This run uses the ASAP7 PDK with modified .lib files. The gates' delay, capacitance and power values were changed, so the results differ from those of the original ASAP7. The other PDK files (.lef, .gds, wire RC) are unchanged.

`config.mk`:
```
export PLATFORM = asap7
export DESIGN_NAME = dual_lane_bitcount
export DESIGN_NICKNAME = d
export VERILOG_FILES = /design/src/rtl/dual_lane_pkg.sv /design/src/rtl/lane_popcount.sv /design/src/rtl/dual_lane_bitcount.sv
export SDC_FILE = /design/constraint.sdc
export NUM_CORES = 1
export LEC_CHECK = 0
export ABC_CLOCK_PERIOD_IN_PS = 950
export BUFFER_PORTS_ARGS = -buffer_cell BUFx2_ASAP7_75t_R
export CELL_PAD_IN_SITES_DETAIL_PLACEMENT = 1
export CELL_PAD_IN_SITES_GLOBAL_PLACEMENT = 2
export CORE_MARGIN = 1.2
export CORE_UTILIZATION = 39
export CORNER = TC
export CTS_CLUSTER_DIAMETER = 40
export DETAILED_ROUTE_END_ITERATION = 16
export PLACE_DENSITY = 0.93
export SETUP_SLACK_MARGIN = 10.0
export SLEW_MARGIN = 40
export SYNTH_ARGS = -nofsm -noshare
export SYNTH_HDL_FRONTEND = slang
export SYNTH_HIERARCHICAL = 1
export SYNTH_MINIMUM_KEEP_SIZE = 0
export SYNTH_SLANG_ARGS = --single-unit
export TC_NLDM_LIB_FILES = /design/modified/asap7sc7p5t_AO_RVT_TT_nldm_211120.lib /design/modified/asap7sc7p5t_INVBUF_RVT_TT_nldm_220122.lib /design/modified/asap7sc7p5t_OA_RVT_TT_nldm_211120.lib /design/modified/asap7sc7p5t_SIMPLE_RVT_TT_nldm_211120.lib /design/modified/asap7sc7p5t_SEQ_RVT_TT_nldm_220123.lib
```
`constraint.sdc`:
```
# times in ps, capacitances in fF
create_clock -name clk -period 950 [get_ports clk]
set_input_delay 95 -clock clk [delete_from_list [all_inputs] [get_ports clk]]
set_output_delay 95 -clock clk [all_outputs]
set_load 2 [all_outputs]
```
`src/rtl/dual_lane_pkg.sv`:
```
// Shared types and default widths for the dual-lane popcount accumulator.
// State encoding and default DW/FRAME_LEN-derived counter widths live here.
package dual_lane_pkg;

  typedef enum logic [1:0] {
    IDLE  = 2'd0,
    ACCUM = 2'd1,
    DONE  = 2'd2
  } state_t;

  localparam int DEF_DW        = 8;
  localparam int DEF_FRAME_LEN = 4;
  localparam int DEF_CW        = $clog2(DEF_DW * DEF_FRAME_LEN + 1);
  localparam int DEF_BW        = $clog2(DEF_FRAME_LEN + 1);

endpackage

```
`src/rtl/lane_popcount.sv`:
```
// Combinational population count of one DW-bit lane, zero-extended to CW bits.
module lane_popcount
  import dual_lane_pkg::*;
#(
  parameter int DW = DEF_DW,
  parameter int CW = DEF_CW
) (
  input  logic [DW-1:0] data,
  output logic [CW-1:0] count
);

  integer i;

  // NOTE: combinational logic uses blocking '=' and assigns every output before any
  // conditional/loop update, so no latch can be inferred.
  always_comb begin
    count = '0;
    for (i = 0; i < DW; i = i + 1) begin
      count = count + CW'(data[i]);
    end
  end

endmodule

```
`src/rtl/dual_lane_bitcount.sv`:
```
// Per-frame, per-lane popcount accumulator with valid/ready on both sides.
// Optional build macro DUAL_LANE_PARITY_EN adds per-lane frame parity outputs par0/par1.
module dual_lane_bitcount
  import dual_lane_pkg::*;
#(
  parameter int  DW        = DEF_DW,
  parameter int  FRAME_LEN = DEF_FRAME_LEN,
  localparam int CW        = $clog2(DW * FRAME_LEN + 1),
  localparam int BW        = $clog2(FRAME_LEN + 1)
) (
  input  logic          clk,
  input  logic          rst_n,
  input  logic          in_valid,
  output logic          in_ready,
  input  logic          in_last,
  input  logic [DW-1:0] lane0,
  input  logic [DW-1:0] lane1,
  output logic          out_valid,
  input  logic          out_ready,
  output logic [CW-1:0] cnt0,
  output logic [CW-1:0] cnt1,
  output logic [BW-1:0] beats
`ifdef DUAL_LANE_PARITY_EN
  ,
  output logic          par0,
  output logic          par1
`endif
);

  state_t        state_q, state_d;
  logic [CW-1:0] cnt0_q, cnt0_d;
  logic [CW-1:0] cnt1_q, cnt1_d;
  logic [BW-1:0] beats_q, beats_d;
  logic [BW-1:0] beats_inc;
  logic [CW-1:0] pc0, pc1;
  logic          acc;

  lane_popcount #(.DW(DW), .CW(CW)) u_pc0 (.data(lane0), .count(pc0));
  lane_popcount #(.DW(DW), .CW(CW)) u_pc1 (.data(lane1), .count(pc1));

  // Both handshake flags are pure decodes of the registered state.
  assign in_ready  = (state_q != DONE);
  assign out_valid = (state_q == DONE);
  assign acc       = in_valid & in_ready;
  assign beats_inc = beats_q + BW'(1);

`ifdef DUAL_LANE_PARITY_EN
  // Lane parity for a beat is the LSB of its popcount; frame parity XOR-accumulates it.
  logic par0_q, par0_d;
  logic par1_q, par1_d;
  assign par0 = par0_q;
  assign par1 = par1_q;
`endif

  always_comb begin
    state_d = state_q;
    cnt0_d  = cnt0_q;
    cnt1_d  = cnt1_q;
    beats_d = beats_q;
`ifdef DUAL_LANE_PARITY_EN
    par0_d  = par0_q;
    par1_d  = par1_q;
`endif
    case (state_q)
      IDLE: begin
        if (acc) begin
          cnt0_d  = pc0;
          cnt1_d  = pc1;
          beats_d = BW'(1);
`ifdef DUAL_LANE_PARITY_EN
          par0_d  = pc0[0];
          par1_d  = pc1[0];
`endif
          state_d = (in_last || FRAME_LEN == 1) ? DONE : ACCUM;
        end
      end
      ACCUM: begin
        if (acc) begin
          cnt0_d  = cnt0_q + pc0;
          cnt1_d  = cnt1_q + pc1;
          beats_d = beats_inc;
`ifdef DUAL_LANE_PARITY_EN
          par0_d  = par0_q ^ pc0[0];
          par1_d  = par1_q ^ pc1[0];
`endif
          if (in_last || beats_inc == BW'(FRAME_LEN)) begin
            state_d = DONE;
          end
        end
      end
      DONE: begin
        if (out_ready) begin
          cnt0_d  = '0;
          cnt1_d  = '0;
          beats_d = '0;
`ifdef DUAL_LANE_PARITY_EN
          par0_d  = 1'b0;
          par1_d  = 1'b0;
`endif
          state_d = IDLE;
        end
      end
      default: state_d = IDLE;
    endcase
  end

  // NOTE: sequential state uses non-blocking '<=' so every register samples pre-edge values;
  // all accumulators are reset because a partial frame must vanish on rst_n.
  always_ff @(posedge clk or negedge rst_n) begin
    if (!rst_n) begin
      state_q <= IDLE;
      cnt0_q  <= '0;
      cnt1_q  <= '0;
      beats_q <= '0;
`ifdef DUAL_LANE_PARITY_EN
      par0_q  <= 1'b0;
      par1_q  <= 1'b0;
`endif
    end else begin
      state_q <= state_d;
      cnt0_q  <= cnt0_d;
      cnt1_q  <= cnt1_d;
      beats_q <= beats_d;
`ifdef DUAL_LANE_PARITY_EN
      par0_q  <= par0_d;
      par1_q  <= par1_d;
`endif
    end
  end

  assign cnt0  = cnt0_q;
  assign cnt1  = cnt1_q;
  assign beats = beats_q;

endmodule
```
`asap7_excerpts/config.mk`:
```
# Some lines of asap7/config.mk
# The design's config.mk overrides what is set with ?=.
export DONT_USE_CELLS          = *x1p*_ASAP7* *xp*_ASAP7*
export DONT_USE_CELLS          += SDF* ICG*
export MIN_ROUTING_LAYER       ?= M2
export MIN_CLK_ROUTING_LAYER   ?= M4
export MAX_ROUTING_LAYER       ?= M7
```
`asap7_excerpts/tech.lef`:
```
# Some lines of asap7/lef/asap7_tech_1x_201209.lef
LAYER M1
  TYPE ROUTING ;
  DIRECTION VERTICAL ;
  PITCH 0.036 ;
  WIDTH 0.018 ;
END M1
LAYER M2
  TYPE ROUTING ;
  DIRECTION HORIZONTAL ;
  WIDTH 0.018 ;
  PITCH 0.045 0.036 ;
END M2
LAYER M3
  TYPE ROUTING ;
  DIRECTION VERTICAL ;
  PITCH 0.036 ;
  WIDTH 0.018 ;
END M3
LAYER M4
  TYPE ROUTING ;
  DIRECTION HORIZONTAL ;
  PITCH 0.048 ;
  WIDTH 0.024 ;
END M4
LAYER M5
  TYPE ROUTING ;
  DIRECTION VERTICAL ;
  PITCH 0.048 ;
  WIDTH 0.024 ;
END M5
LAYER M6
  TYPE ROUTING ;
  DIRECTION HORIZONTAL ;
  PITCH 0.064 ;
  WIDTH 0.032 ;
END M6
LAYER M7
  TYPE ROUTING ;
  DIRECTION VERTICAL ;
  PITCH 0.064 ;
  WIDTH 0.032 ;
  TYPE ROUTING ;
  DIRECTION VERTICAL ;
END M7
# Some lines of asap7/lef/asap7sc7p5t_28_R_1x_220121a.lef
SITE asap7sc7p5t
  CLASS CORE ;
  SIZE 0.054 BY 0.270 ;
END asap7sc7p5t
```
`asap7_excerpts/setRC.tcl`:
```
# Some lines of asap7/setRC.tcl
# kohm/um and fF/um, for estimates until the routed wires are extracted.
set_layer_rc -layer M2 -resistance 4.62311E-02 -capacitance 1.84542E-01
set_layer_rc -layer M3 -resistance 3.63251E-02 -capacitance 1.53955E-01
set_layer_rc -layer M4 -resistance 2.03083E-02 -capacitance 1.89434E-01
set_layer_rc -layer M5 -resistance 1.93005E-02 -capacitance 1.71593E-01
set_layer_rc -layer M6 -resistance 1.18619E-02 -capacitance 1.76146E-01
set_layer_rc -layer M7 -resistance 1.25311E-02 -capacitance 1.47030E-01
set_wire_rc -signal -resistance 3.23151E-02 -capacitance 1.73323E-01
set_wire_rc -clock -resistance 5.13971E-02 -capacitance 1.44549E-01
```
`asap7_excerpts/modified/cells.lib`:
```
/* modified .lib (not the original values) */
/* Excerpt of the modified library that the flow read. It holds, for a selection of cell families,
   the type with the most instances after synthesis of the first run. Some cells of the worst setup
   path after synthesis of the first run are included. Delay tables are given for some arcs of that
   path, cut to the rows and columns near its slews and loads. Of an arc's conditions, only those
   that set its delay on the path are kept. The other tables are samples, cut to their first index
   points. All files have the units and conditions of the first. Everything else is left out. */
/* /design/modified/asap7sc7p5t_AO_RVT_TT_nldm_211120.lib (modified) */
library (asap7sc7p5t_AO_RVT_TT_nldm_211120) {
  delay_model : table_lookup;
  capacitive_load_unit (1,ff);
  leakage_power_unit : "1pW";
  time_unit : "1ps";
  voltage_unit : "1V";
  nom_voltage : 0.7;
  lu_table_template (delay_template_7x7_x1) {
    variable_1 : input_net_transition;
    variable_2 : total_output_net_capacitance;
  }
  power_lut_template (power_template_7x7_x1) {
    variable_1 : input_transition_time;
    variable_2 : total_output_net_capacitance;
  }
  cell (AO21x1_ASAP7_75t_R) {
    area : 0.08748;
    leakage_power () {
      value : 151.666;
    }
    pin (Y) {
      direction : output;
      function : "(A1 * A2) + (B)";
      max_capacitance : 46.08;
      internal_power () {
        related_pin : "B";
        when : "(!A1 * !A2)";
        rise_power (power_template_7x7_x1) {
          index_1 ("5, 10");
          index_2 ("0.72, 1.44");
          values ( \
            "0.194058, 0.201842", \
            "0.186071, 0.193415" \
          );
        }
      }
    }
    pin (A1) {
      direction : input;
      capacitance : 0.422579;
    }
    pin (A2) {
      direction : input;
      capacitance : 0.433215;
    }
    pin (B) {
      direction : input;
      capacitance : 0.43376;
    }
  }
  cell (AOI211x1_ASAP7_75t_R) {
    area : 0.17496;
    pin (Y) {
      direction : output;
      function : "(!A1 * !B * !C) + (!A2 * !B * !C)";
      max_capacitance : 46.08;
      timing () {
        related_pin : "C";
        timing_sense : negative_unate;
        timing_type : combinational;
        when : "(!A1 * A2 * !B)";
        cell_rise (delay_template_7x7_x1) {
          index_1 ("10, 20, 40");
          index_2 ("1.44, 2.88, 5.76");
          values ( \
            "12.6269, 18.6433, 30.5189", \
            "14.7095, 20.632, 32.5541", \
            "18.5937, 25.1191, 37.0039" \
          );
        }
      }
    }
    pin (A1) {
      direction : input;
      capacitance : 0.624228;
    }
    pin (A2) {
      direction : input;
      capacitance : 0.687844;
    }
    pin (B) {
      direction : input;
      capacitance : 0.669311;
    }
    pin (C) {
      direction : input;
      capacitance : 0.732784;
    }
  }
}
/* /design/modified/asap7sc7p5t_INVBUF_RVT_TT_nldm_220122.lib (modified) */
library (asap7sc7p5t_INVBUF_RVT_TT_nldm_211120) {
  lu_table_template (delay_template_7x7_x1) {
    variable_1 : input_net_transition;
    variable_2 : total_output_net_capacitance;
  }
  power_lut_template (power_template_7x7_x1) {
    variable_1 : input_transition_time;
    variable_2 : total_output_net_capacitance;
  }
  cell (BUFx2_ASAP7_75t_R) {
    area : 0.0729;
    leakage_power () {
      value : 95.4982;
    }
    pin (Y) {
      direction : output;
      function : "A";
      max_capacitance : 92.16;
    }
    pin (A) {
      direction : input;
      capacitance : 0.411395;
    }
  }
  cell (BUFx6f_ASAP7_75t_R) {
    area : 0.1458;
    pin (Y) {
      direction : output;
      function : "A";
      max_capacitance : 184.32;
      timing () {
        related_pin : "A";
        timing_sense : positive_unate;
        timing_type : combinational;
        cell_rise (delay_template_7x7_x1) {
          index_1 ("5, 10");
          index_2 ("2.88, 5.76, 11.52");
          values ( \
            "10.576, 12.3195, 15.3813", \
            "11.8223, 13.5622, 16.6284" \
          );
        }
      }
    }
    pin (A) {
      direction : input;
      capacitance : 0.92621;
    }
  }
  cell (INVx1_ASAP7_75t_R) {
    area : 0.04374;
    leakage_power () {
      value : 51.1588;
    }
    pin (Y) {
      direction : output;
      function : "!A";
      max_capacitance : 46.08;
      internal_power () {
        related_pin : "A";
        rise_power (power_template_7x7_x1) {
          index_1 ("5, 10, 20");
          index_2 ("0.72, 1.44, 2.88");
          values ( \
            "0.128871, 0.132242, 0.13452", \
            "0.123211, 0.126392, 0.127366", \
            "0.121227, 0.123238, 0.127235" \
          );
        }
      }
    }
    pin (A) {
      direction : input;
      capacitance : 0.564134;
    }
  }
  cell (INVx2_ASAP7_75t_R) {
    area : 0.05832;
    pin (Y) {
      direction : output;
      function : "!A";
      max_capacitance : 92.16;
      timing () {
        related_pin : "A";
        timing_sense : negative_unate;
        timing_type : combinational;
        cell_fall (delay_template_7x7_x1) {
          index_1 ("10, 20, 40");
          index_2 ("1.44, 2.88, 5.76");
          values ( \
            "4.53203, 6.10041, 8.9957", \
            "5.94896, 8.04599, 11.2262", \
            "7.81188, 10.7103, 15.0235" \
          );
        }
      }
    }
    pin (A) {
      direction : input;
      capacitance : 1.08546;
    }
  }
}
/* /design/modified/asap7sc7p5t_OA_RVT_TT_nldm_211120.lib (modified) */
library (asap7sc7p5t_OA_RVT_TT_nldm_211120) {
  lu_table_template (delay_template_7x7_x1) {
    variable_1 : input_net_transition;
    variable_2 : total_output_net_capacitance;
  }
  cell (OA211x2_ASAP7_75t_R) {
    area : 0.11664;
    leakage_power () {
      value : 191.72;
    }
    pin (Y) {
      direction : output;
      function : "(A1 * B * C) + (A2 * B * C)";
      max_capacitance : 92.16;
    }
    pin (A1) {
      direction : input;
      capacitance : 0.351426;
    }
    pin (A2) {
      direction : input;
      capacitance : 0.372174;
    }
    pin (B) {
      direction : input;
      capacitance : 0.283545;
    }
    pin (C) {
      direction : input;
      capacitance : 0.291207;
    }
  }
  cell (OA21x2_ASAP7_75t_R) {
    area : 0.10206;
    pin (Y) {
      direction : output;
      function : "(A1 * B) + (A2 * B)";
      max_capacitance : 92.16;
      timing () {
        related_pin : "A2";
        timing_sense : positive_unate;
        timing_type : combinational;
        cell_rise (delay_template_7x7_x1) {
          index_1 ("5, 10");
          index_2 ("1.44, 2.88");
          values ( \
            "18.6447, 21.9868", \
            "19.9826, 23.3258" \
          );
        }
      }
    }
    pin (A1) {
      direction : input;
      capacitance : 0.399372;
    }
    pin (A2) {
      direction : input;
      capacitance : 0.421122;
    }
    pin (B) {
      direction : input;
      capacitance : 0.412311;
    }
  }
}
/* /design/modified/asap7sc7p5t_SIMPLE_RVT_TT_nldm_211120.lib (modified) */
library (asap7sc7p5t_SIMPLE_RVT_TT_nldm_211120) {
  lu_table_template (delay_template_7x7_x1) {
    variable_1 : input_net_transition;
    variable_2 : total_output_net_capacitance;
  }
  cell (AND3x1_ASAP7_75t_R) {
    area : 0.08748;
    leakage_power () {
      value : 95.722;
    }
    pin (Y) {
      direction : output;
      function : "(A * B * C)";
      max_capacitance : 46.08;
    }
    pin (A) {
      direction : input;
      capacitance : 0.430521;
    }
    pin (B) {
      direction : input;
      capacitance : 0.403701;
    }
    pin (C) {
      direction : input;
      capacitance : 0.403172;
    }
  }
  cell (AND5x1_ASAP7_75t_R) {
    area : 0.11664;
    pin (Y) {
      direction : output;
      function : "(A * B * C * D * E)";
      max_capacitance : 368.64;
      timing () {
        related_pin : "E";
        timing_sense : positive_unate;
        timing_type : combinational;
        cell_rise (delay_template_7x7_x1) {
          index_1 ("5, 10, 20");
          index_2 ("5.76, 11.52, 23.04");
          values ( \
            "49.1172, 68.1927, 105.184", \
            "49.9097, 68.9793, 105.974", \
            "51.1988, 70.2621, 107.25" \
          );
        }
      }
    }
    pin (A) {
      direction : input;
      capacitance : 0.376281;
    }
    pin (B) {
      direction : input;
      capacitance : 0.341393;
    }
    pin (C) {
      direction : input;
      capacitance : 0.340716;
    }
    pin (D) {
      direction : input;
      capacitance : 0.341766;
    }
    pin (E) {
      direction : input;
      capacitance : 0.368668;
    }
  }
  cell (FAx1_ASAP7_75t_R) {
    area : 0.20412;
    leakage_power () {
      value : 254.627;
    }
    pin (CON) {
      direction : output;
      function : "(!A * !B) + (!A * !CI) + (!B * !CI)";
      max_capacitance : 46.08;
    }
    pin (SN) {
      direction : output;
      function : "(A * B * !CI) + (A * !B * CI) + (!A * B * CI) + (!A * !B * !CI)";
      max_capacitance : 46.08;
      timing () {
        related_pin : "CI";
        timing_sense : positive_unate;
        timing_type : combinational;
        when : "(!A * B)";
        cell_fall (delay_template_7x7_x1) {
          index_1 ("20, 40");
          index_2 ("2.88, 5.76");
          values ( \
            "75.6692, 125.157", \
            "81.3941, 130.715" \
          );
        }
      }
    }
    pin (A) {
      direction : input;
      capacitance : 1.91831;
    }
    pin (B) {
      direction : input;
      capacitance : 2.09655;
    }
    pin (CI) {
      direction : input;
      capacitance : 1.56918;
    }
  }
  cell (NAND2x1_ASAP7_75t_R) {
    area : 0.08748;
    leakage_power () {
      value : 83.9367;
    }
    pin (Y) {
      direction : output;
      function : "(!A) + (!B)";
      max_capacitance : 46.08;
    }
    pin (A) {
      direction : input;
      capacitance : 0.782245;
    }
    pin (B) {
      direction : input;
      capacitance : 0.782361;
    }
  }
  cell (NAND2x2_ASAP7_75t_R) {
    area : 0.1458;
    pin (Y) {
      direction : output;
      function : "(!A) + (!B)";
      max_capacitance : 92.16;
      timing () {
        related_pin : "B";
        timing_sense : negative_unate;
        timing_type : combinational;
        cell_rise (delay_template_7x7_x1) {
          index_1 ("20, 40, 80");
          index_2 ("1.44, 2.88, 5.76");
          values ( \
            "9.01204, 11.3359, 15.2769", \
            "12.0502, 15.1731, 20.155", \
            "16.3665, 20.7015, 27.4094" \
          );
        }
      }
    }
    pin (A) {
      direction : input;
      capacitance : 1.51842;
    }
    pin (B) {
      direction : input;
      capacitance : 1.61122;
    }
  }
  cell (NOR2x1_ASAP7_75t_R) {
    area : 0.08748;
    leakage_power () {
      value : 82.0628;
    }
    pin (Y) {
      direction : output;
      function : "(!A * !B)";
      max_capacitance : 46.08;
      timing () {
        related_pin : "A";
        timing_sense : negative_unate;
        timing_type : combinational;
        cell_rise (delay_template_7x7_x1) {
          index_1 ("5, 10, 20");
          index_2 ("0.72, 1.44");
          values ( \
            "6.36236, 8.28569", \
            "7.39311, 9.33163", \
            "9.02966, 11.1867" \
          );
        }
      }
    }
    pin (A) {
      direction : input;
      capacitance : 0.720979;
    }
    pin (B) {
      direction : input;
      capacitance : 0.73237;
    }
  }
  cell (OR3x1_ASAP7_75t_R) {
    area : 0.08748;
    leakage_power () {
      value : 90.8836;
    }
    pin (Y) {
      direction : output;
      function : "(A) + (B) + (C)";
      max_capacitance : 46.08;
      timing () {
        related_pin : "B";
        timing_sense : positive_unate;
        timing_type : combinational;
        cell_rise (delay_template_7x7_x1) {
          index_1 ("10, 20");
          index_2 ("0.72, 1.44");
          values ( \
            "11.3617, 13.6018", \
            "13.5754, 15.831" \
          );
        }
      }
    }
    pin (A) {
      direction : input;
      capacitance : 0.532358;
    }
    pin (B) {
      direction : input;
      capacitance : 0.497756;
    }
    pin (C) {
      direction : input;
      capacitance : 0.498013;
    }
  }
  cell (TIELOx1_ASAP7_75t_R) {
    area : 0.04374;
    leakage_power () {
      value : 1.30792;
    }
    pin (L) {
      direction : output;
      function : "0";
    }
  }
  cell (XNOR2x1_ASAP7_75t_R) {
    area : 0.17496;
    leakage_power () {
      value : 283.465;
    }
    pin (Y) {
      direction : output;
      function : "(A * B) + (!A * !B)";
      max_capacitance : 46.08;
      timing () {
        related_pin : "B";
        timing_sense : positive_unate;
        timing_type : combinational;
        when : "A";
        cell_rise (delay_template_7x7_x1) {
          index_1 ("10, 20, 40");
          index_2 ("0.72, 1.44, 2.88");
          values ( \
            "20.511, 22.589, 26.14", \
            "22.8288, 24.8575, 28.4191", \
            "26.5616, 28.6793, 32.3506" \
          );
        }
      }
    }
    pin (A) {
      direction : input;
      capacitance : 1.64112;
    }
    pin (B) {
      direction : input;
      capacitance : 1.63766;
    }
  }
}
/* /design/modified/asap7sc7p5t_SEQ_RVT_TT_nldm_220123.lib (modified) */
library (asap7sc7p5t_SEQ_RVT_TT_nldm_220123) {
  lu_table_template (delay_template_7x7) {
    variable_1 : input_net_transition;
    variable_2 : total_output_net_capacitance;
  }
  power_lut_template (passive_power_template_7x1) {
    variable_1 : input_transition_time;
  }
  cell (DFFASRHQNx1_ASAP7_75t_R) {
    area : 0.37908;
    leakage_power () {
      value : 213.531;
    }
    pin (QN) {
      direction : output;
      function : "IQN";
      max_capacitance : 46.08;
      timing () {
        related_pin : "CLK";
        timing_sense : non_unate;
        timing_type : rising_edge;
        cell_rise (delay_template_7x7) {
          index_1 ("5, 10");
          index_2 ("0.72, 1.44, 2.88");
          values ( \
            "48.7217, 53.649, 61.7515", \
            "50.3602, 55.2858, 63.3939" \
          );
        }
      }
    }
    pin (CLK) {
      direction : input;
      capacitance : 0.486044;
      internal_power () {
        when : "(!D * !RESETN * !SETN * !QN)";
        rise_power (passive_power_template_7x1) {
          index_1 ("5, 10");
          values ( \
            "0.323087, 0.319571" \
          );
        }
      }
    }
    pin (D) {
      direction : input;
      capacitance : 0.589763;
    }
    pin (RESETN) {
      direction : input;
      capacitance : 0.776779;
    }
    pin (SETN) {
      direction : input;
      capacitance : 1.13342;
    }
    ff (IQN,IQNN) {
      clear : "!SETN";
      clocked_on : "CLK";
      next_state : "!D";
      preset : "!RESETN";
    }
  }
}
```
The following results are with the modified .lib, not the original.
# Word level (Yosys, flattened, before mapping)
# Index checks and enable logic that the tools add are counted.
# Widths: inputs -> output; s select.
[totals]
reg_bits = 17
latchBits = 0
mem_bits_rw = 0
rom_bits = 0
input_bits = 21
output_inout_bits = 17
elab_cells = 52
memories = 0
[op_classes]
n_addsub = 17
n_mul = 0
n_div = 0
magnitude_cmp = 0
n_eq_ne = 8
n_shift = 0
muxes = 17
n_bitwise = 1
n_reduce_logical = 5
[op_table]
columns = ["operator", "n"]
rows = [
  ["$add 6x1->6", 12],
  ["$pmux 6 s3", 2],
  ["$mux 6", 5],
  ["$add 6x6->6", 2],
  ["$mux 2", 5],
  ["$mux 3", 3],
  ["$pmux 3 s3", 1],
  ["$ne 2x2->1 const B", 4],
  ["$reduce_and 4->1", 2],
  ["$pmux 2 s3", 1],
  ["$add 1x1->2", 2],
  ["$add 3x1->3 const B", 1],
  ["$eq 3x3->1 const B", 1],
  ["$reduce_bool 3->1", 1],
  ["$eq 2x1->1 const B", 1],
  ["$eq 2x2->1 const B", 1],
  ["$logic_not 2->1", 1],
  ["$ne 2x1->1 const B", 1],
  ["$and 1x1->1", 1],
  ["$logic_or 1x1->1", 1],
]

# Logic depth before layout (Yosys ltp)
# Gate-level depths: netlist of the first run.
[logic_depth]
word_depth = 10
ltp_mapped = 16
mapped_depth_nobuf = 15

# Cells and area by module
# Netlist of the first run, hierarchy kept.
[modules_own_cells]
columns = ["module", "n_inst", "cells_each", "area_each_um2", "seq_area_each_um2"]
rows = [
  ["dual_lane_bitcount", 1, 191, 22.993, 6.444],
  ["lane_popcount", 2, 23, 2.712, 0.000],
]

# Least setup slack after synthesis of the first run
# No wires, ideal clock.
[synth_timing]
kind = "input port to flip-flop"
from = "input lane0[4]"
to = "register cnt0_q[5], in the netlist cnt0[5]"
setup_time_ps = 17.1
arrival_time_ps = 478.5
required_ps = 932.9
setup_slack_ps = 454.4
stages = 13
n_path_buf = 1
cell_sequence = "FAx1 FAx1 NAND2x2 XNOR2x1 XNOR2x1 INVx2 OA211x2 AOI211x1 OA21x2 AND5x1 OR3x1 OA21x2 BUFx6f"
[synth_between]
elab_chain_cells = 7
elab_cells_between_ends = 8
cone_classes = "5 x add/sub; 3 x mux"
[synth_rtl]
columns = ["item", "line_no", "text"]
rows = [
  ["start, declared", "dual_lane_bitcount.sv:16", "input logic [DW-1:0] lane0,"],
  ["$add 6x1->6 (4 in series)", "lane_popcount.sv:19", "count = count + CW'(data[i]);"],
  ["net pc0[1]", "dual_lane_bitcount.sv:35", "logic [CW-1:0] pc0, pc1;"],
  ["$add 6x6->6", "dual_lane_bitcount.sv:79", "cnt0_d = cnt0_q + pc0;"],
  ["$mux 6", "dual_lane_bitcount.sv:78", "if (acc) begin"],
  ["$pmux 6 s3", "dual_lane_bitcount.sv:64", "case (state_q)"],
  ["end signal, assigned", "dual_lane_bitcount.sv:121", "cnt0_q <= cnt0_d;"],
  ["end, declared", "dual_lane_bitcount.sv:31", "logic [CW-1:0] cnt0_q, cnt0_d;"],
]
# The timed path passes the listed nets, and every way through them passes these cells. The select of a mux whose other input is x is not followed.
# A chain may end at the register's enable or synchronous reset.

# Worst setup path in the final report of the first run
# Same ends and word-level chain as after synthesis.

# Use of the excerpt's cells after synthesis of the first run
[synth_cells_by_type]
columns = ["cell", "n", "total_area_um2"]
rows = [
  ["INVx1", 44, 1.925],
  ["BUFx2", 23, 1.677],
  ["AO21x1", 21, 1.837],
  ["DFFASRHQNx1", 17, 6.444],
  ["AND3x1", 17, 1.487],
  ["FAx1", 8, 1.633],
  ["XNOR2x1", 7, 1.225],
  ["OA211x2", 7, 0.816],
  ["OA21x2", 6, 0.612],
  ["NAND2x1", 6, 0.525],
  ["OR3x1", 5, 0.437],
  ["NOR2x1", 4, 0.350],
  ["AND5x1", 3, 0.350],
  ["BUFx6f", 2, 0.292],
  ["NAND2x2", 2, 0.292],
  ["INVx2", 2, 0.117],
  ["TIELOx1", 2, 0.087],
  ["AOI211x1", 1, 0.175],
  ["types not in the excerpt (25)", 60, 8.136],
  ["total", 237, 28.416],
]

# Worst setup path after synthesis of the first run, arc by arc
# No wires, ideal clock.
[synth_launch]
kind = "input port to flip-flop"
input_arrival_ps = 95.0
[synth_path_arcs]
columns = ["cell", "arc", "edge_in_out", "input_transition_ps", "output_load_fF", "arc_delay_ps", "t_out_ps"]
rows = [
  ["FAx1", "B -> CON", "fall -> rise", 0.0, 3.45, 37.6, 132.6],
  ["FAx1", "CON -> SN", "rise -> fall", 72.2, 1.57, 27.6, 160.2],
  ["FAx1", "CI -> SN", "fall -> fall", 36.7, 3.31, 87.9, 248.1],
  ["NAND2x2", "B -> Y", "fall -> rise", 68.4, 3.00, 19.3, 267.5],
  ["XNOR2x1", "A -> Y", "rise -> rise", 21.2, 1.63, 26.4, 293.9],
  ["XNOR2x1", "B -> Y", "rise -> rise", 23.8, 1.47, 25.7, 319.5],
  ["INVx2", "A -> Y", "rise -> fall", 21.7, 2.77, 8.1, 327.6],
  ["OA211x2", "B -> Y", "fall -> fall", 8.8, 0.73, 31.3, 358.9],
  ["AOI211x1", "C -> Y", "fall -> rise", 12.0, 3.54, 21.8, 380.7],
  ["OA21x2", "A1 -> Y", "rise -> rise", 39.1, 0.77, 26.8, 407.5],
  ["AND5x1", "E -> Y", "rise -> rise", 9.2, 0.49, 32.3, 439.9],
  ["OR3x1", "B -> Y", "rise -> rise", 12.0, 0.42, 10.9, 450.7],
  ["OA21x2", "A2 -> Y", "rise -> rise", 5.4, 0.93, 17.6, 468.3],
  ["BUFx6f", "A -> Y", "rise -> rise", 9.2, 0.59, 10.2, 478.5],
]
[synth_capture]
arrival_time_ps = 478.5
required_ps = 932.9
setup_slack_ps = 454.4

The following results are with the modified .lib, not the original.
==> impl_results.html, run 1 <==
<table>
<tr><th>Metric</th><th>Value</th></tr>
<tr><th colspan="2">STA</th></tr>
<tr><td>Maximum clock frequency</td><td>2010 MHz</td></tr>
<tr><td>Minimum clock period</td><td>497 ps</td></tr>
<tr><td>Worst Setup Slack, final</td><td>453 ps</td></tr>
<tr><td>Number of pins with negative max-slew slack in the final report</td><td>0</td></tr>
<tr><td>Final number of setup-violating endpoints</td><td>0</td></tr>
<tr><td>Maximum clock skew at final layout</td><td>3.34 ps</td></tr>
<tr><td>Setup repair after global routing missed its margin</td><td>false</td></tr>
<tr><td>Final Cycle Share</td><td>52.3%</td></tr>
<tr><td>Hold Vio Cnt, Final</td><td>0</td></tr>
<tr><td>Worst hold slack across all endpoints</td><td>53.1 ps</td></tr>
<tr><td>Normalized max-slew margin</td><td>61.2%</td></tr>
<tr><td>Worst Tran Pin Value</td><td>124 ps</td></tr>
<tr><td>Summed negative setup slack over all endpoints</td><td>0 ps</td></tr>
<tr><th colspan="2">Pwr</th></tr>
<tr><td>Switching power summed over all nets</td><td>70.2 uW</td></tr>
<tr><td>Combinational fraction of design power</td><td>69.5%</td></tr>
<tr><td>Switching power share of the total</td><td>35.6%</td></tr>
<tr><td>Peak VDD IR</td><td>1010 uV</td></tr>
<tr><td>PwrDens</td><td>6160 mW/mm^2</td></tr>
<tr><td>Sequential power share</td><td>23.8%</td></tr>
<tr><td>Internal Power</td><td>127 uW</td></tr>
<tr><td>Static leakage</td><td>0.0201 uW</td></tr>
<tr><td>Final Total Pwr</td><td>197 uW</td></tr>
<tr><td>Clk pwr share</td><td>6.7%</td></tr>
<tr><th colspan="2">Place</th></tr>
<tr><td>Final GP Congestion</td><td>0.546</td></tr>
<tr><td>Placed cell count</td><td>328</td></tr>
<tr><td>Number of buffers added on ports</td><td>37</td></tr>
<tr><td>Hpwl dp</td><td>474 microns</td></tr>
<tr><td>Worst slack at placement</td><td>416 ps</td></tr>
<tr><th colspan="2">Clocking</th></tr>
<tr><td>CTS tree</td><td>done</td></tr>
<tr><td>Setup Fix Bufs, Post-CTS</td><td>0</td></tr>
<tr><td>Max Root-Sink Buffers</td><td>2</td></tr>
<tr><td>CTS resizes</td><td>0</td></tr>
<tr><td>Clock transition at path regs</td><td>28 ps</td></tr>
<tr><td>Sink count of the clock tree</td><td>17</td></tr>
<tr><td>CTS root buffer</td><td>BUFx2_ASAP7_75t_R</td></tr>
<tr><td>Number of hold-repair buffers added at the cts stage</td><td>0</td></tr>
<tr><td>Inserted Clock Buffers</td><td>3</td></tr>
<tr><td>Insertion delay to the later sink of the worst-skew pair</td><td>34 ps</td></tr>
<tr><td>Number of levels the H-tree was split into</td><td>1</td></tr>
<tr><th colspan="2">Setup path</th></tr>
<tr><td>Arrival time worst endpoint</td><td>515 ps</td></tr>
<tr><td>Worst flop-to-flop path endpoint</td><td>cnt0[3]</td></tr>
<tr><td>Kind of start point of the critical path</td><td>primary input</td></tr>
<tr><td>R2R Path Start</td><td>state_q[1]</td></tr>
<tr><td>Path type of the worst setup path</td><td>in2reg</td></tr>
<tr><td>Worst setup path startpoint</td><td>lane0[4]</td></tr>
<tr><td>Setup slack on the worst flop-to-flop path</td><td>646 ps</td></tr>
<tr><td>Total buffers and inverters traversed by the critical path</td><td>2</td></tr>
<tr><td>Slowest cell on the critical path</td><td>FAx1_ASAP7_75t_R</td></tr>
<tr><td>Cell depth of the worst flop-to-flop path</td><td>7</td></tr>
<tr><td>Category of cells accounting for the largest share of critical-path delay</td><td>adder cells</td></tr>
<tr><td>Endpoint type of the worst setup path</td><td>register</td></tr>
<tr><td>Critical path data required time</td><td>968 ps</td></tr>
<tr><td>Worst Path Max Fanout</td><td>9</td></tr>
<tr><td>Number of stages on the worst setup path</td><td>12</td></tr>
<tr><td>Crit path capture</td><td>cnt0[5]</td></tr>
<tr><td>Delay of the slowest cell on the worst path</td><td>96 ps</td></tr>
<tr><td>Critical-path cell list</td><td>BUFx2 &gt; FAx1 &gt; FAx1 &gt; AND5x2 &gt; AOI221x1 &gt; INVx3 &gt; OA211x2 &gt; AOI211x1 &gt; OA21x2 &gt; AND5x1 &gt; OR3x1 &gt; OA21x2</td></tr>
<tr><th colspan="2">Synth</th></tr>
<tr><td>Most used DFF post-synth</td><td>DFFASRHQNx1_ASAP7_75t_R</td></tr>
<tr><td>Number of unique standard cell types used by synthesis</td><td>43</td></tr>
<tr><td>Largest area contributor in the synthesized netlist</td><td>DFFASRHQNx1_ASAP7_75t_R</td></tr>
<tr><td>Sequential-to-total area share from yosys stat</td><td>22.7%</td></tr>
<tr><td>Main area contributors after synthesis</td><td>DFFASRHQNx1_ASAP7_75t_R (23%), INVx1_ASAP7_75t_R (6.8%), AO21x1_ASAP7_75t_R (6.5%)</td></tr>
<tr><td>Area fraction of the dominant cell type after synthesis</td><td>22.7%</td></tr>
<tr><td>Cell area after synthesis</td><td>28.4 sq um</td></tr>
<tr><td>Synthesized flop and latch total</td><td>17</td></tr>
<tr><td>Proportion of synthesized flip-flops having asynchronous set or reset</td><td>100%</td></tr>
<tr><td>Syn Area/Cell</td><td>0.120 sq um</td></tr>
<tr><td>Number of instances in the synthesized netlist</td><td>237</td></tr>
<tr><td>Number of warnings issued by yosys</td><td>34</td></tr>
<tr><th colspan="2">Final layout</th></tr>
<tr><td>Fin cells</td><td>332</td></tr>
<tr><td>Share of layout cells above drive strength 1</td><td>30.7%</td></tr>
<tr><td>Ant diodes</td><td>0</td></tr>
<tr><td>Area Growth Syn to Fin</td><td>12.4%</td></tr>
<tr><td>Final-stage net count</td><td>300</td></tr>
<tr><th colspan="2">Routing</th></tr>
<tr><td>DR WL/cell</td><td>1.82 microns</td></tr>
<tr><td>Vias/cell</td><td>6.59</td></tr>
<tr><td>Top routing layer in use</td><td>M5</td></tr>
<tr><td>DR DRC count</td><td>0</td></tr>
<tr><td>Routed WL</td><td>603 microns</td></tr>
<tr><td>Number of nets with antenna violations after detailed routing</td><td>0</td></tr>
<tr><td>Total vias in the final route</td><td>2189</td></tr>
<tr><td>Detailed-router iteration count before antenna repair</td><td>5</td></tr>
<tr><td>M3 wirelength from detailed routing</td><td>293 microns</td></tr>
<tr><td>Post-route M2 wirelength</td><td>234 microns</td></tr>
<tr><td>M4 layer wire length in the routed design</td><td>47 microns</td></tr>
<tr><td>Starting DRT DRC Count</td><td>42</td></tr>
<tr><th colspan="2">Global routing</th></tr>
<tr><td>First-pass GRT wire length</td><td>991 microns</td></tr>
<tr><td>Vias in the first global route</td><td>2131</td></tr>
<tr><td>Global router's overall resource usage</td><td>6.25%</td></tr>
<tr><td>Pin count of the biggest net entering global routing</td><td>23</td></tr>
<tr><td>GRT overflow</td><td>0</td></tr>
<tr><th colspan="2">Floorplan</th></tr>
<tr><td>Die width</td><td>10.9 microns</td></tr>
<tr><td>Die outline height</td><td>10.9 microns</td></tr>
<tr><td>Floorplan core area</td><td>71.0 sq um</td></tr>
<tr><td>Standard-cell row count</td><td>31</td></tr>
<tr><td>Starting utilization of the core area</td><td>40.0%</td></tr>
<tr><td>Num ports</td><td>38</td></tr>
<tr><td>Overall die area</td><td>120 sq um</td></tr>
<tr><th colspan="2">Status</th></tr>
<tr><td>Outcome</td><td>completed</td></tr>
<tr><th colspan="2">Worst hold path</th></tr>
<tr><td>Type of the most critical hold path</td><td>reg2reg</td></tr>
<tr><th colspan="2">Flow run</th></tr>
<tr><td>Max cap viols</td><td>0</td></tr>
</table>
## registers in the layout, summed over array words and instances, names as in the netlist
signal   flops
beats        3
cnt1         6
state_q      2
cnt0         6
## cell families (layout without fill, tap and decap cells)
logic type | after synthesis | count (layout) | share of synthesized area, %
buffers and inverters | 73 | 88 | 14.7
AOI/OAI and AO/OA | 65 | 65 | 27.0
and+or+nand+nor | 53 | 53 | 19.5
DFF | 17 | 17 | 22.7
adders and majority gates | 15 | 15 | 9.08
xor gates and xnor gates | 11 | 11 | 6.57
other | 3 | 21 | 0.462
## cell usage in the layout (no fill, tap or decap), types with 6 or more instances in the layout
cell type | Yosys | routed
AND2x2_ASAP7_75t_R | 6 | 6
AND3x1_ASAP7_75t_R | 17 | 17
AO21x1_ASAP7_75t_R | 21 | 21
AO22x1_ASAP7_75t_R | 9 | 9
BUFx2_ASAP7_75t_R | 23 | 40
DFFASRHQNx1_ASAP7_75t_R | 17 | 17
FAx1_ASAP7_75t_R | 8 | 8
INVx1_ASAP7_75t_R | 44 | 44
NAND2x1_ASAP7_75t_R | 6 | 6
OA211x2_ASAP7_75t_R | 7 | 7
OA21x2_ASAP7_75t_R | 6 | 6
TIEHIx1_ASAP7_75t_R | 1 | 17
XNOR2x1_ASAP7_75t_R | 7 | 7
## per-layer routing
metal	track usage (%)	up-vias
M1	-	822
M2	14.3	1230
M3	12.2	108
M4	1.88	29
M5	1.99	0
M6	0	0
M7	0	-
## how the worst min path moves through the flow
stage / start / endpoint / slack [ps] / depth (start not counted)
floorplan: beats[2] / beats[2] / 51 / 1
global placement: beats[2] / beats[2] / 53 / 1
detailed placement: beats[2] / beats[2] / 55 / 1
CTS: beats[2] / beats[2] / 53 / 1
global route: beats[2] / beats[2] / 57 / 1
finish: beats[2] / beats[2] / 53 / 1
## cells in the mapped netlist, types with 3 or more instances
library cell / instances
AO221x1_ASAP7_75t_R: 5
OAI21x1_ASAP7_75t_R: 3
AND5x1_ASAP7_75t_R: 3
FAx1_ASAP7_75t_R: 8
OA211x2_ASAP7_75t_R: 7
OR3x1_ASAP7_75t_R: 5
NOR3x1_ASAP7_75t_R: 3
OA21x2_ASAP7_75t_R: 6
DFFASRHQNx1_ASAP7_75t_R: 17
INVx1_ASAP7_75t_R: 44
BUFx2_ASAP7_75t_R: 23
AO21x1_ASAP7_75t_R: 21
MAJx2_ASAP7_75t_R: 5
NOR2x1_ASAP7_75t_R: 4
XOR2x2_ASAP7_75t_R: 3
AO32x1_ASAP7_75t_R: 3
AO22x1_ASAP7_75t_R: 9
AND2x2_ASAP7_75t_R: 6
XNOR2x1_ASAP7_75t_R: 7
AND3x1_ASAP7_75t_R: 17
NAND2x1_ASAP7_75t_R: 6
## cell type report
class	instances	area [sq um]
clock inverters	1	0.0729
flip-flops and latches	17	6.44
multi-input cells	144	17.7
clock buffers	3	0.219
tie cells	21	0.919
well taps	62	1.81
fillers	525	39.0
repair buffers	37	2.70
inverters	47	2.11
## power by group through the flow
stage / clock network [uW] / logic (uW) / registers (uW)
2_1_floorplan: 0 / 129 / 45.2
3_3_place_gp: 0 / 136 / 47.6
3_5_place_dp: 0 / 137 / 47.7
4_1_cts: 13.3 / 137 / 46.9
5_1_grt: 14.1 / 143 / 47.6
6_report: 13.2 / 137 / 46.8
## metrics by stage
step | instance area (sq um) | util, %
after floorplan | 29.2 | -
after global placement | 31.7 | 44.6
after detailed placement | 31.7 | 44.6
after CTS | 31.9 | 45.0
after global routing | 31.9 | 45.0
final | 31.9 | 45.0
Note: power is estimated with default switching activity, not from simulation.
==> run 2: changes to the inputs <==
--- a/config.mk
+++ b/config.mk
@@ -5,16 +5,17 @@
 export SDC_FILE = /design/constraint.sdc
 export NUM_CORES = 1
 export LEC_CHECK = 0
-export ABC_CLOCK_PERIOD_IN_PS = 950
+export ABC_AREA = 1
+export ABC_CLOCK_PERIOD_IN_PS = 415
 export BUFFER_PORTS_ARGS = -buffer_cell BUFx2_ASAP7_75t_R
 export CELL_PAD_IN_SITES_DETAIL_PLACEMENT = 1
 export CELL_PAD_IN_SITES_GLOBAL_PLACEMENT = 2
 export CORE_MARGIN = 1.2
-export CORE_UTILIZATION = 39
+export CORE_UTILIZATION = 32
 export CORNER = TC
 export CTS_CLUSTER_DIAMETER = 40
 export DETAILED_ROUTE_END_ITERATION = 16
-export PLACE_DENSITY = 0.93
+export PLACE_DENSITY = 0.85
 export SETUP_SLACK_MARGIN = 10.0
 export SLEW_MARGIN = 40
 export SYNTH_ARGS = -nofsm -noshare
==> constraint.sdc (replaced) <==
# times in ps, capacitances in fF
create_clock -name clk -period 415 [get_ports clk]
set_input_delay 41.5 -clock clk [delete_from_list [all_inputs] [get_ports clk]]
set_output_delay 41.5 -clock clk [all_outputs]
set_load 2 [all_outputs]
The following results are with the modified .lib, not the original.
==> impl_results.html, run 2 <==
<table>
<tr><th>Metric</th><th>Value</th></tr>
<tr><th colspan="2">Routing</th></tr>
<tr><td>Routed WL</td><td>522 microns</td></tr>
<tr><td>Vias/cell</td><td>5.37</td></tr>
<tr><td>Detailed-router iteration count before antenna repair</td><td>3</td></tr>
<tr><td>Total vias in the final route</td><td>1996</td></tr>
<tr><td>M4 layer wire length in the routed design</td><td>45 microns</td></tr>
<tr><td>M3 wirelength from detailed routing</td><td>264 microns</td></tr>
<tr><td>Number of nets with antenna violations after detailed routing</td><td>0</td></tr>
<tr><td>DR DRC count</td><td>0</td></tr>
<tr><td>Post-route M2 wirelength</td><td>196 microns</td></tr>
<tr><td>Starting DRT DRC Count</td><td>26</td></tr>
<tr><td>DR WL/cell</td><td>1.40 microns</td></tr>
<tr><th colspan="2">Floorplan</th></tr>
<tr><td>Die outline height</td><td>11.9 microns</td></tr>
<tr><td>Overall die area</td><td>143 sq um</td></tr>
<tr><td>Standard-cell row count</td><td>34</td></tr>
<tr><td>Starting utilization of the core area</td><td>33.6%</td></tr>
<tr><td>Floorplan core area</td><td>86.8 sq um</td></tr>
<tr><td>Num ports</td><td>38</td></tr>
<tr><td>Die width</td><td>11.9 microns</td></tr>
<tr><th colspan="2">Setup path</th></tr>
<tr><td>Path type of the worst setup path</td><td>in2reg</td></tr>
<tr><td>Critical path data required time</td><td>431 ps</td></tr>
<tr><td>Arrival time worst endpoint</td><td>343 ps</td></tr>
<tr><td>Worst Path Max Fanout</td><td>5</td></tr>
<tr><td>Kind of start point of the critical path</td><td>primary input</td></tr>
<tr><td>Endpoint type of the worst setup path</td><td>register</td></tr>
<tr><th colspan="2">Clocking</th></tr>
<tr><td>Setup Fix Bufs, Post-CTS</td><td>0</td></tr>
<tr><td>Clock transition at path regs</td><td>25 ps</td></tr>
<tr><td>Number of hold-repair buffers added at the cts stage</td><td>0</td></tr>
<tr><td>Max Root-Sink Buffers</td><td>2</td></tr>
<tr><td>Number of levels the H-tree was split into</td><td>1</td></tr>
<tr><td>Inserted Clock Buffers</td><td>3</td></tr>
<tr><td>Insertion delay to the later sink of the worst-skew pair</td><td>32 ps</td></tr>
<tr><td>CTS tree</td><td>done</td></tr>
<tr><td>Sink count of the clock tree</td><td>17</td></tr>
<tr><td>CTS root buffer</td><td>BUFx2_ASAP7_75t_R</td></tr>
<tr><td>CTS resizes</td><td>0</td></tr>
<tr><th colspan="2">Synth</th></tr>
<tr><td>Synthesized flop and latch total</td><td>17</td></tr>
<tr><td>Proportion of synthesized flip-flops having asynchronous set or reset</td><td>100%</td></tr>
<tr><td>Most used DFF post-synth</td><td>DFFASRHQNx1_ASAP7_75t_R</td></tr>
<tr><td>Number of instances in the synthesized netlist</td><td>264</td></tr>
<tr><td>Most frequently used cell type in the post-synthesis netlist</td><td>INVx1_ASAP7_75t_R</td></tr>
<tr><td>Cell area after synthesis</td><td>29.1 sq um</td></tr>
<tr><td>Main area contributors after synthesis</td><td>DFFASRHQNx1_ASAP7_75t_R (22%), AOI21x1_ASAP7_75t_R (14%), NOR2x1_ASAP7_75t_R (13%)</td></tr>
<tr><td>Largest area contributor in the synthesized netlist</td><td>DFFASRHQNx1_ASAP7_75t_R</td></tr>
<tr><td>Cell types with the highest counts after synthesis</td><td>INVx1_ASAP7_75t_R (57), NOR2x1_ASAP7_75t_R (42), AOI21x1_ASAP7_75t_R (35)</td></tr>
<tr><td>Syn Area/Cell</td><td>0.110 sq um</td></tr>
<tr><td>Number of unique standard cell types used by synthesis</td><td>32</td></tr>
<tr><td>Sequential-to-total area share from yosys stat</td><td>22.1%</td></tr>
<tr><td>Number of warnings issued by yosys</td><td>34</td></tr>
<tr><td>Area fraction of the dominant cell type after synthesis</td><td>22.1%</td></tr>
<tr><th colspan="2">Final layout</th></tr>
<tr><td>Utilization of the core after routing</td><td>38.1%</td></tr>
<tr><td>Final-stage net count</td><td>334</td></tr>
<tr><td>Share of layout cells above drive strength 1</td><td>23.4%</td></tr>
<tr><td>Commonest cells after routing, fill and taps aside</td><td>INVx1_ASAP7_75t_R (57), NOR2x1_ASAP7_75t_R (42), BUFx2_ASAP7_75t_R (40)</td></tr>
<tr><td>Area Growth Syn to Fin</td><td>13.5%</td></tr>
<tr><td>Ant diodes</td><td>0</td></tr>
<tr><td>Most frequent standard cell in the layout excluding fill and tap cells</td><td>INVx1_ASAP7_75t_R</td></tr>
<tr><th colspan="2">Global routing</th></tr>
<tr><td>First-pass GRT wire length</td><td>917 microns</td></tr>
<tr><td>Pin count of the biggest net entering global routing</td><td>18</td></tr>
<tr><td>Vias in the first global route</td><td>2082</td></tr>
<tr><td>Global router's overall resource usage</td><td>4.85%</td></tr>
<tr><td>GRT overflow</td><td>0</td></tr>
<tr><th colspan="2">STA</th></tr>
<tr><td>Final number of setup-violating endpoints</td><td>0</td></tr>
<tr><td>Final Cycle Share</td><td>78.8%</td></tr>
<tr><td>Hold Vio Cnt, Final</td><td>0</td></tr>
<tr><td>Worst Tran Pin Value</td><td>90.0 ps</td></tr>
<tr><td>Maximum clock frequency</td><td>3060 MHz</td></tr>
<tr><td>Minimum clock period</td><td>327 ps</td></tr>
<tr><td>Number of pins with negative max-slew slack in the final report</td><td>0</td></tr>
<tr><td>Setup repair after global routing missed its margin</td><td>false</td></tr>
<tr><td>Normalized max-slew margin</td><td>71.9%</td></tr>
<tr><td>Worst hold slack across all endpoints</td><td>4.49 ps</td></tr>
<tr><td>Summed negative setup slack over all endpoints</td><td>0 ps</td></tr>
<tr><td>Maximum clock skew at final layout</td><td>3.01 ps</td></tr>
<tr><th colspan="2">Place</th></tr>
<tr><td>Final GP Congestion</td><td>0.514</td></tr>
<tr><td>Hpwl dp</td><td>451 microns</td></tr>
<tr><td>Number of buffers added on ports</td><td>37</td></tr>
<tr><th colspan="2">Flow run</th></tr>
<tr><td>Max cap viols</td><td>0</td></tr>
<tr><th colspan="2">Pwr</th></tr>
<tr><td>Static leakage</td><td>0.0194 uW</td></tr>
<tr><td>Peak VDD IR</td><td>3690 uV</td></tr>
<tr><td>PwrDens</td><td>15900 mW/mm^2</td></tr>
<tr><th colspan="2">Status</th></tr>
<tr><td>Outcome</td><td>completed</td></tr>
<tr><th colspan="2">Worst hold path</th></tr>
<tr><td>Type of the most critical hold path</td><td>in2async</td></tr>
</table>
[run 2: cell types whose count changed in the layout (fill, tap and decap cells not counted), moves of 8 or more]
| cell | previous run | this run |
|---|---|---|
| AO21x1_ASAP7_75t_R | 21 | 13 |
| AND3x1_ASAP7_75t_R | 17 | 1 |
| NOR2x1_ASAP7_75t_R | 4 | 42 |
| NAND2x1_ASAP7_75t_R | 6 | 19 |
| INVx1_ASAP7_75t_R | 44 | 57 |
| AOI21x1_ASAP7_75t_R | 1 | 35 |
[run 2: power by group]
group          total [uW]  internal [uW]  leakage [uW]  switching [uW]
Combinational         376            198        0.0170             179
Clock                28.2           11.5      0.000220            16.7
Sequential            123           98.7       0.00217            24.1
[run 2: stage by stage]
stage | area, sq um | instances | power [uW] | setup WS [ps]
after floorplan | 29.9 | 282 | 472 | 83.8
after global placement | 32.8 | 368 | 501 | 52.0
after detailed placement | 32.8 | 368 | 506 | 46.5
after CTS | 33.1 | 372 | 534 | 86.4
after global routing | 33.1 | 372 | 555 | 71.5
final | 33.1 | 372 | 527 | 88.2
[run 2: critical path, stage by stage]
cell                 delay, ps
BUFx2_ASAP7_75t_R           10
INVx1_ASAP7_75t_R            7
FAx1_ASAP7_75t_R            62
INVx1_ASAP7_75t_R           12
FAx1_ASAP7_75t_R            64
XOR2x2_ASAP7_75t_R          53
NAND2x1_ASAP7_75t_R         13
FAx1_ASAP7_75t_R            28
NAND2x1_ASAP7_75t_R         12
AOI21x1_ASAP7_75t_R         11
OR2x2_ASAP7_75t_R           14
AOI21x1_ASAP7_75t_R          6
AOI21x1_ASAP7_75t_R          8
[run 2: final timing paths]
| check | cells after the start | startpoint | slack (ps) | endpoint |
|---|---|---|---|---|
| max | 13 | lane1[1] | 88 | cnt1[4] |
| min | 1 | rst_n | 4 | cnt0[5] |
| max reg2reg | 5 | state_q[1] | 194 | cnt0[2] |
| min reg2reg | 3 | cnt0[0] | 53 | cnt0[0] |
| max in group asynchronous | 1 | rst_n | 389 | cnt0[2] |
| min in group clk | 2 | out_ready | 13 | state_q[1] |
[run 2: cell families (layout without fill, tap and decap cells)]
| group | after synthesis | count (layout) | synth area share (%) |
|---|---|---|---|
| other | 3 | 21 | 0.450 |
| adder cells (fa/ha/maj) | 8 | 8 | 5.61 |
| XOR/XNOR | 10 | 10 | 5.61 |
| buffers and inverters | 85 | 107 | 16.9 |
| AND/OR/NAND/NOR | 77 | 77 | 24.4 |
| AO/OA/AOI/OAI | 64 | 64 | 24.9 |
| flip-flops | 17 | 17 | 22.1 |
[run 2: layout make-up]
class,instances,area (sq um)
clock buffer,3,0.219
clock inverter,1,0.0729
fill,604,53.7
inverter,66,3.09
multi-input combinational,159,17.6
sequential,17,6.44
tap,68,1.98
tie,21,0.919
timing repair buffer,37,2.70
[run 2: metal layers]
metal  vias to the layer above  part of all wire, %  GRT usage, %
M5                           0                  2.9          1.09
M4                          18                  8.6          2.20
M7                           -                    0             0
M2                        1090                   38          9.87
M3                          65                   51          10.3
M1                         823                    -             -
M6                           0                    0             0
==> run 3: changes to the inputs <==
--- a/config.mk
+++ b/config.mk
@@ -5,17 +5,17 @@
 export SDC_FILE = /design/constraint.sdc
 export NUM_CORES = 1
 export LEC_CHECK = 0
-export ABC_AREA = 1
-export ABC_CLOCK_PERIOD_IN_PS = 415
+export ABC_AREA = 0
+export ABC_CLOCK_PERIOD_IN_PS = 335
 export BUFFER_PORTS_ARGS = -buffer_cell BUFx2_ASAP7_75t_R
 export CELL_PAD_IN_SITES_DETAIL_PLACEMENT = 1
 export CELL_PAD_IN_SITES_GLOBAL_PLACEMENT = 2
 export CORE_MARGIN = 1.2
-export CORE_UTILIZATION = 32
+export CORE_UTILIZATION = 36
 export CORNER = TC
 export CTS_CLUSTER_DIAMETER = 40
 export DETAILED_ROUTE_END_ITERATION = 16
-export PLACE_DENSITY = 0.85
+export PLACE_DENSITY = 0.88
 export SETUP_SLACK_MARGIN = 10.0
 export SLEW_MARGIN = 40
 export SYNTH_ARGS = -nofsm -noshare
==> constraint.sdc (replaced) <==
# times in ps, capacitances in fF
create_clock -name clk -period 335 [get_ports clk]
set_input_delay 33.5 -clock clk [delete_from_list [all_inputs] [get_ports clk]]
set_output_delay 33.5 -clock clk [all_outputs]
set_load 2 [all_outputs]
The following results are with the modified .lib, not the original.
==> impl_results.html, run 3 (same netlist as run 1, synthesis figures left out) <==
<table>
<tr><th>Metric</th><th>Value</th></tr>
<tr><th colspan="2">Status</th></tr>
<tr><td>Outcome</td><td>finished, violations left</td></tr>
<tr><td>Failing checks</td><td>setup timing</td></tr>
<tr><th colspan="2">Floorplan</th></tr>
<tr><td>Overall die area</td><td>127 sq um</td></tr>
<tr><td>Num ports</td><td>38</td></tr>
<tr><td>Die width</td><td>11.3 microns</td></tr>
<tr><td>Floorplan core area</td><td>76.0 sq um</td></tr>
<tr><td>Starting utilization of the core area</td><td>37.4%</td></tr>
<tr><td>Standard-cell row count</td><td>32</td></tr>
<tr><td>Die outline height</td><td>11.3 microns</td></tr>
<tr><th colspan="2">Routing</th></tr>
<tr><td>Total vias in the final route</td><td>2379</td></tr>
<tr><td>Routed WL</td><td>659 microns</td></tr>
<tr><td>Vias/cell</td><td>6.34</td></tr>
<tr><td>Starting DRT DRC Count</td><td>76</td></tr>
<tr><td>Number of nets with antenna violations after detailed routing</td><td>0</td></tr>
<tr><td>DR WL/cell</td><td>1.76 microns</td></tr>
<tr><td>Detailed-router iteration count before antenna repair</td><td>4</td></tr>
<tr><td>DR DRC count</td><td>0</td></tr>
<tr><th colspan="2">Clocking</th></tr>
<tr><td>Clock transition at path regs</td><td>25 ps</td></tr>
<tr><td>Insertion delay to the later sink of the worst-skew pair</td><td>31 ps</td></tr>
<tr><td>CTS tree</td><td>done</td></tr>
<tr><td>Inserted Clock Buffers</td><td>3</td></tr>
<tr><td>Number of levels the H-tree was split into</td><td>1</td></tr>
<tr><td>CTS root buffer</td><td>BUFx2_ASAP7_75t_R</td></tr>
<tr><td>Sink count of the clock tree</td><td>17</td></tr>
<tr><td>Max Root-Sink Buffers</td><td>2</td></tr>
<tr><th colspan="2">Place</th></tr>
<tr><td>Final GP Congestion</td><td>0.524</td></tr>
<tr><td>Number of buffers added on ports</td><td>37</td></tr>
<tr><td>Hpwl dp</td><td>495 microns</td></tr>
<tr><td>Worst slack at placement</td><td>-81.0 ps</td></tr>
<tr><th colspan="2">Pwr</th></tr>
<tr><td>Switching power share of the total</td><td>31.9%</td></tr>
<tr><td>Clk pwr share</td><td>6.5%</td></tr>
<tr><td>Peak VDD IR</td><td>3060 uV</td></tr>
<tr><td>Static leakage</td><td>0.0247 uW</td></tr>
<tr><td>Internal Power</td><td>440 uW</td></tr>
<tr><td>Sequential power share</td><td>20.0%</td></tr>
<tr><td>Switching power summed over all nets</td><td>206 uW</td></tr>
<tr><td>Combinational fraction of design power</td><td>73.5%</td></tr>
<tr><td>PwrDens</td><td>17600 mW/mm^2</td></tr>
<tr><th colspan="2">STA</th></tr>
<tr><td>Worst hold slack across all endpoints</td><td>6.57 ps</td></tr>
<tr><td>Maximum clock skew at final layout</td><td>1.16 ps</td></tr>
<tr><td>Number of pins with negative max-slew slack in the final report</td><td>0</td></tr>
<tr><td>Final Cycle Share</td><td>105%</td></tr>
<tr><td>Hold Vio Cnt, Final</td><td>0</td></tr>
<tr><td>Minimum clock period</td><td>351 ps</td></tr>
<tr><td>Final number of setup-violating endpoints</td><td>5</td></tr>
<tr><td>Normalized max-slew margin</td><td>75.6%</td></tr>
<tr><td>Worst Tran Pin Value</td><td>78.1 ps</td></tr>
<tr><td>Setup repair after global routing missed its margin</td><td>true</td></tr>
<tr><td>Maximum clock frequency</td><td>2850 MHz</td></tr>
<tr><td>Worst Setup Slack, final</td><td>-15.6 ps</td></tr>
<tr><th colspan="2">Setup path</th></tr>
<tr><td>Arrival time worst endpoint</td><td>368 ps</td></tr>
<tr><td>Endpoint type of the worst setup path</td><td>register</td></tr>
<tr><td>Delay of the slowest cell on the worst path</td><td>56 ps</td></tr>
<tr><td>Total buffers and inverters traversed by the critical path</td><td>3</td></tr>
<tr><td>Category of cells accounting for the largest share of critical-path delay</td><td>adder cells</td></tr>
<tr><td>Kind of start point of the critical path</td><td>primary input</td></tr>
<tr><td>Worst Path Max Fanout</td><td>4</td></tr>
<tr><td>Path type of the worst setup path</td><td>in2reg</td></tr>
<tr><td>Slowest cell on the critical path</td><td>FAx1_ASAP7_75t_R</td></tr>
<tr><td>Critical-path cell list</td><td>BUFx12f &gt; FAx1 &gt; FAx1 &gt; BUFx3 &gt; NAND2x2 &gt; XNOR2x1 &gt; XNOR2x1 &gt; INVx2 &gt; OA211x2 &gt; AOI211x1 &gt; OA21x2 &gt; AND5x2 &gt; OR3x1 &gt; OA21x2</td></tr>
<tr><td>Critical path data required time</td><td>353 ps</td></tr>
<tr><th colspan="2">Final layout</th></tr>
<tr><td>Commonest cells after routing, fill and taps aside</td><td>INVx1_ASAP7_75t_R (44), BUFx3_ASAP7_75t_R (39), BUFx2_ASAP7_75t_R (35)</td></tr>
<tr><td>Final-stage net count</td><td>341</td></tr>
<tr><td>Area Growth Syn to Fin</td><td>28.9%</td></tr>
<tr><td>Ant diodes</td><td>0</td></tr>
<tr><td>Share of layout cells above drive strength 1</td><td>40.2%</td></tr>
<tr><td>Most frequent standard cell in the layout excluding fill and tap cells</td><td>INVx1_ASAP7_75t_R</td></tr>
<tr><td>Fill cell total of the finished layout</td><td>557</td></tr>
<tr><th colspan="2">Flow run</th></tr>
<tr><td>Max cap viols</td><td>0</td></tr>
<tr><th colspan="2">Global routing</th></tr>
<tr><td>First-pass GRT wire length</td><td>1.06 mm</td></tr>
<tr><td>Vias in the first global route</td><td>2315</td></tr>
<tr><td>Global router's overall resource usage</td><td>6.45%</td></tr>
<tr><td>Pin count of the biggest net entering global routing</td><td>22</td></tr>
<tr><td>GRT overflow</td><td>0</td></tr>
<tr><th colspan="2">Worst hold path</th></tr>
<tr><td>Type of the most critical hold path</td><td>in2async</td></tr>
</table>
run 3: layout make-up:
| class | instances | area [sq um] | area share [%] |
|---|---|---|---|
| timing repair buffer | 78 | 7.12 | 19.4 |
| tap | 64 | 1.87 | 5.09 |
| clock buffer | 4 | 0.335 | 0.915 |
| sequential | 17 | 6.44 | 17.6 |
| inverter | 47 | 2.11 | 5.77 |
| multi-input combinational | 144 | 17.8 | 48.7 |
| tie | 21 | 0.919 | 2.51 |
run 3: per-stage QoR:
stage	total power [uW]	area, sq um	std cells	utilization (%)	setup TNS [ps]
final	647	36.6	375	48.2	-45.7
after global routing	672	36.6	375	48.2	-135
after CTS	641	35.9	370	47.1	-126
after detailed placement	571	33.9	355	44.6	-538
after global placement	568	33.9	355	44.6	-486
after floorplan	498	29.3	255	-	-691
run 3: path summary, 6_finish.rpt:
kind | start | to | slack (ps) | depth (start not counted)
min | rst_n | cnt1[5] | 7 | 2
min reg2reg | beats[2] | beats[2] | 54 | 1
max | lane0[4] | cnt0[5] | -16 | 14
max in group asynchronous | rst_n | state_q[1] | 306 | 2
max reg2reg | cnt1[0] | cnt1[4] | 100 | 10
min in group clk | out_ready | state_q[1] | 8 | 2
run 3: repair_timing:
action                                  CTS  global route
hold buffers                              1             0
setup buffers                            11             6
endpoints found under the setup margin    8             8
resized for setup                        18             4
endpoints found under the hold margin     7             0
pin swaps                                31            19
run 3: power by group through the flow:
stage / combinational [uW] / clock [uW] / sequential (uW)
floorplan: 369 / 0 / 128
global placement: 437 / 0 / 131
detailed placement: 441 / 0 / 131
CTS: 470 / 42.4 / 129
global route: 497 / 44.0 / 131
finish: 475 / 42.2 / 129
run 3: layer usage:
layer | wire, microns | GRT usage [%] | part of all wire, % | up-vias
M1 | - | - | - | 904
M2 | 249 | 13.7 | 38 | 1330
M3 | 340 | 14.1 | 52 | 113
M4 | 48 | 1.67 | 7.3 | 32
M5 | 20 | 1.53 | 3.0 | 0
M6 | 0 | 0 | 0 | 0
M7 | 0 | 0 | 0 | -
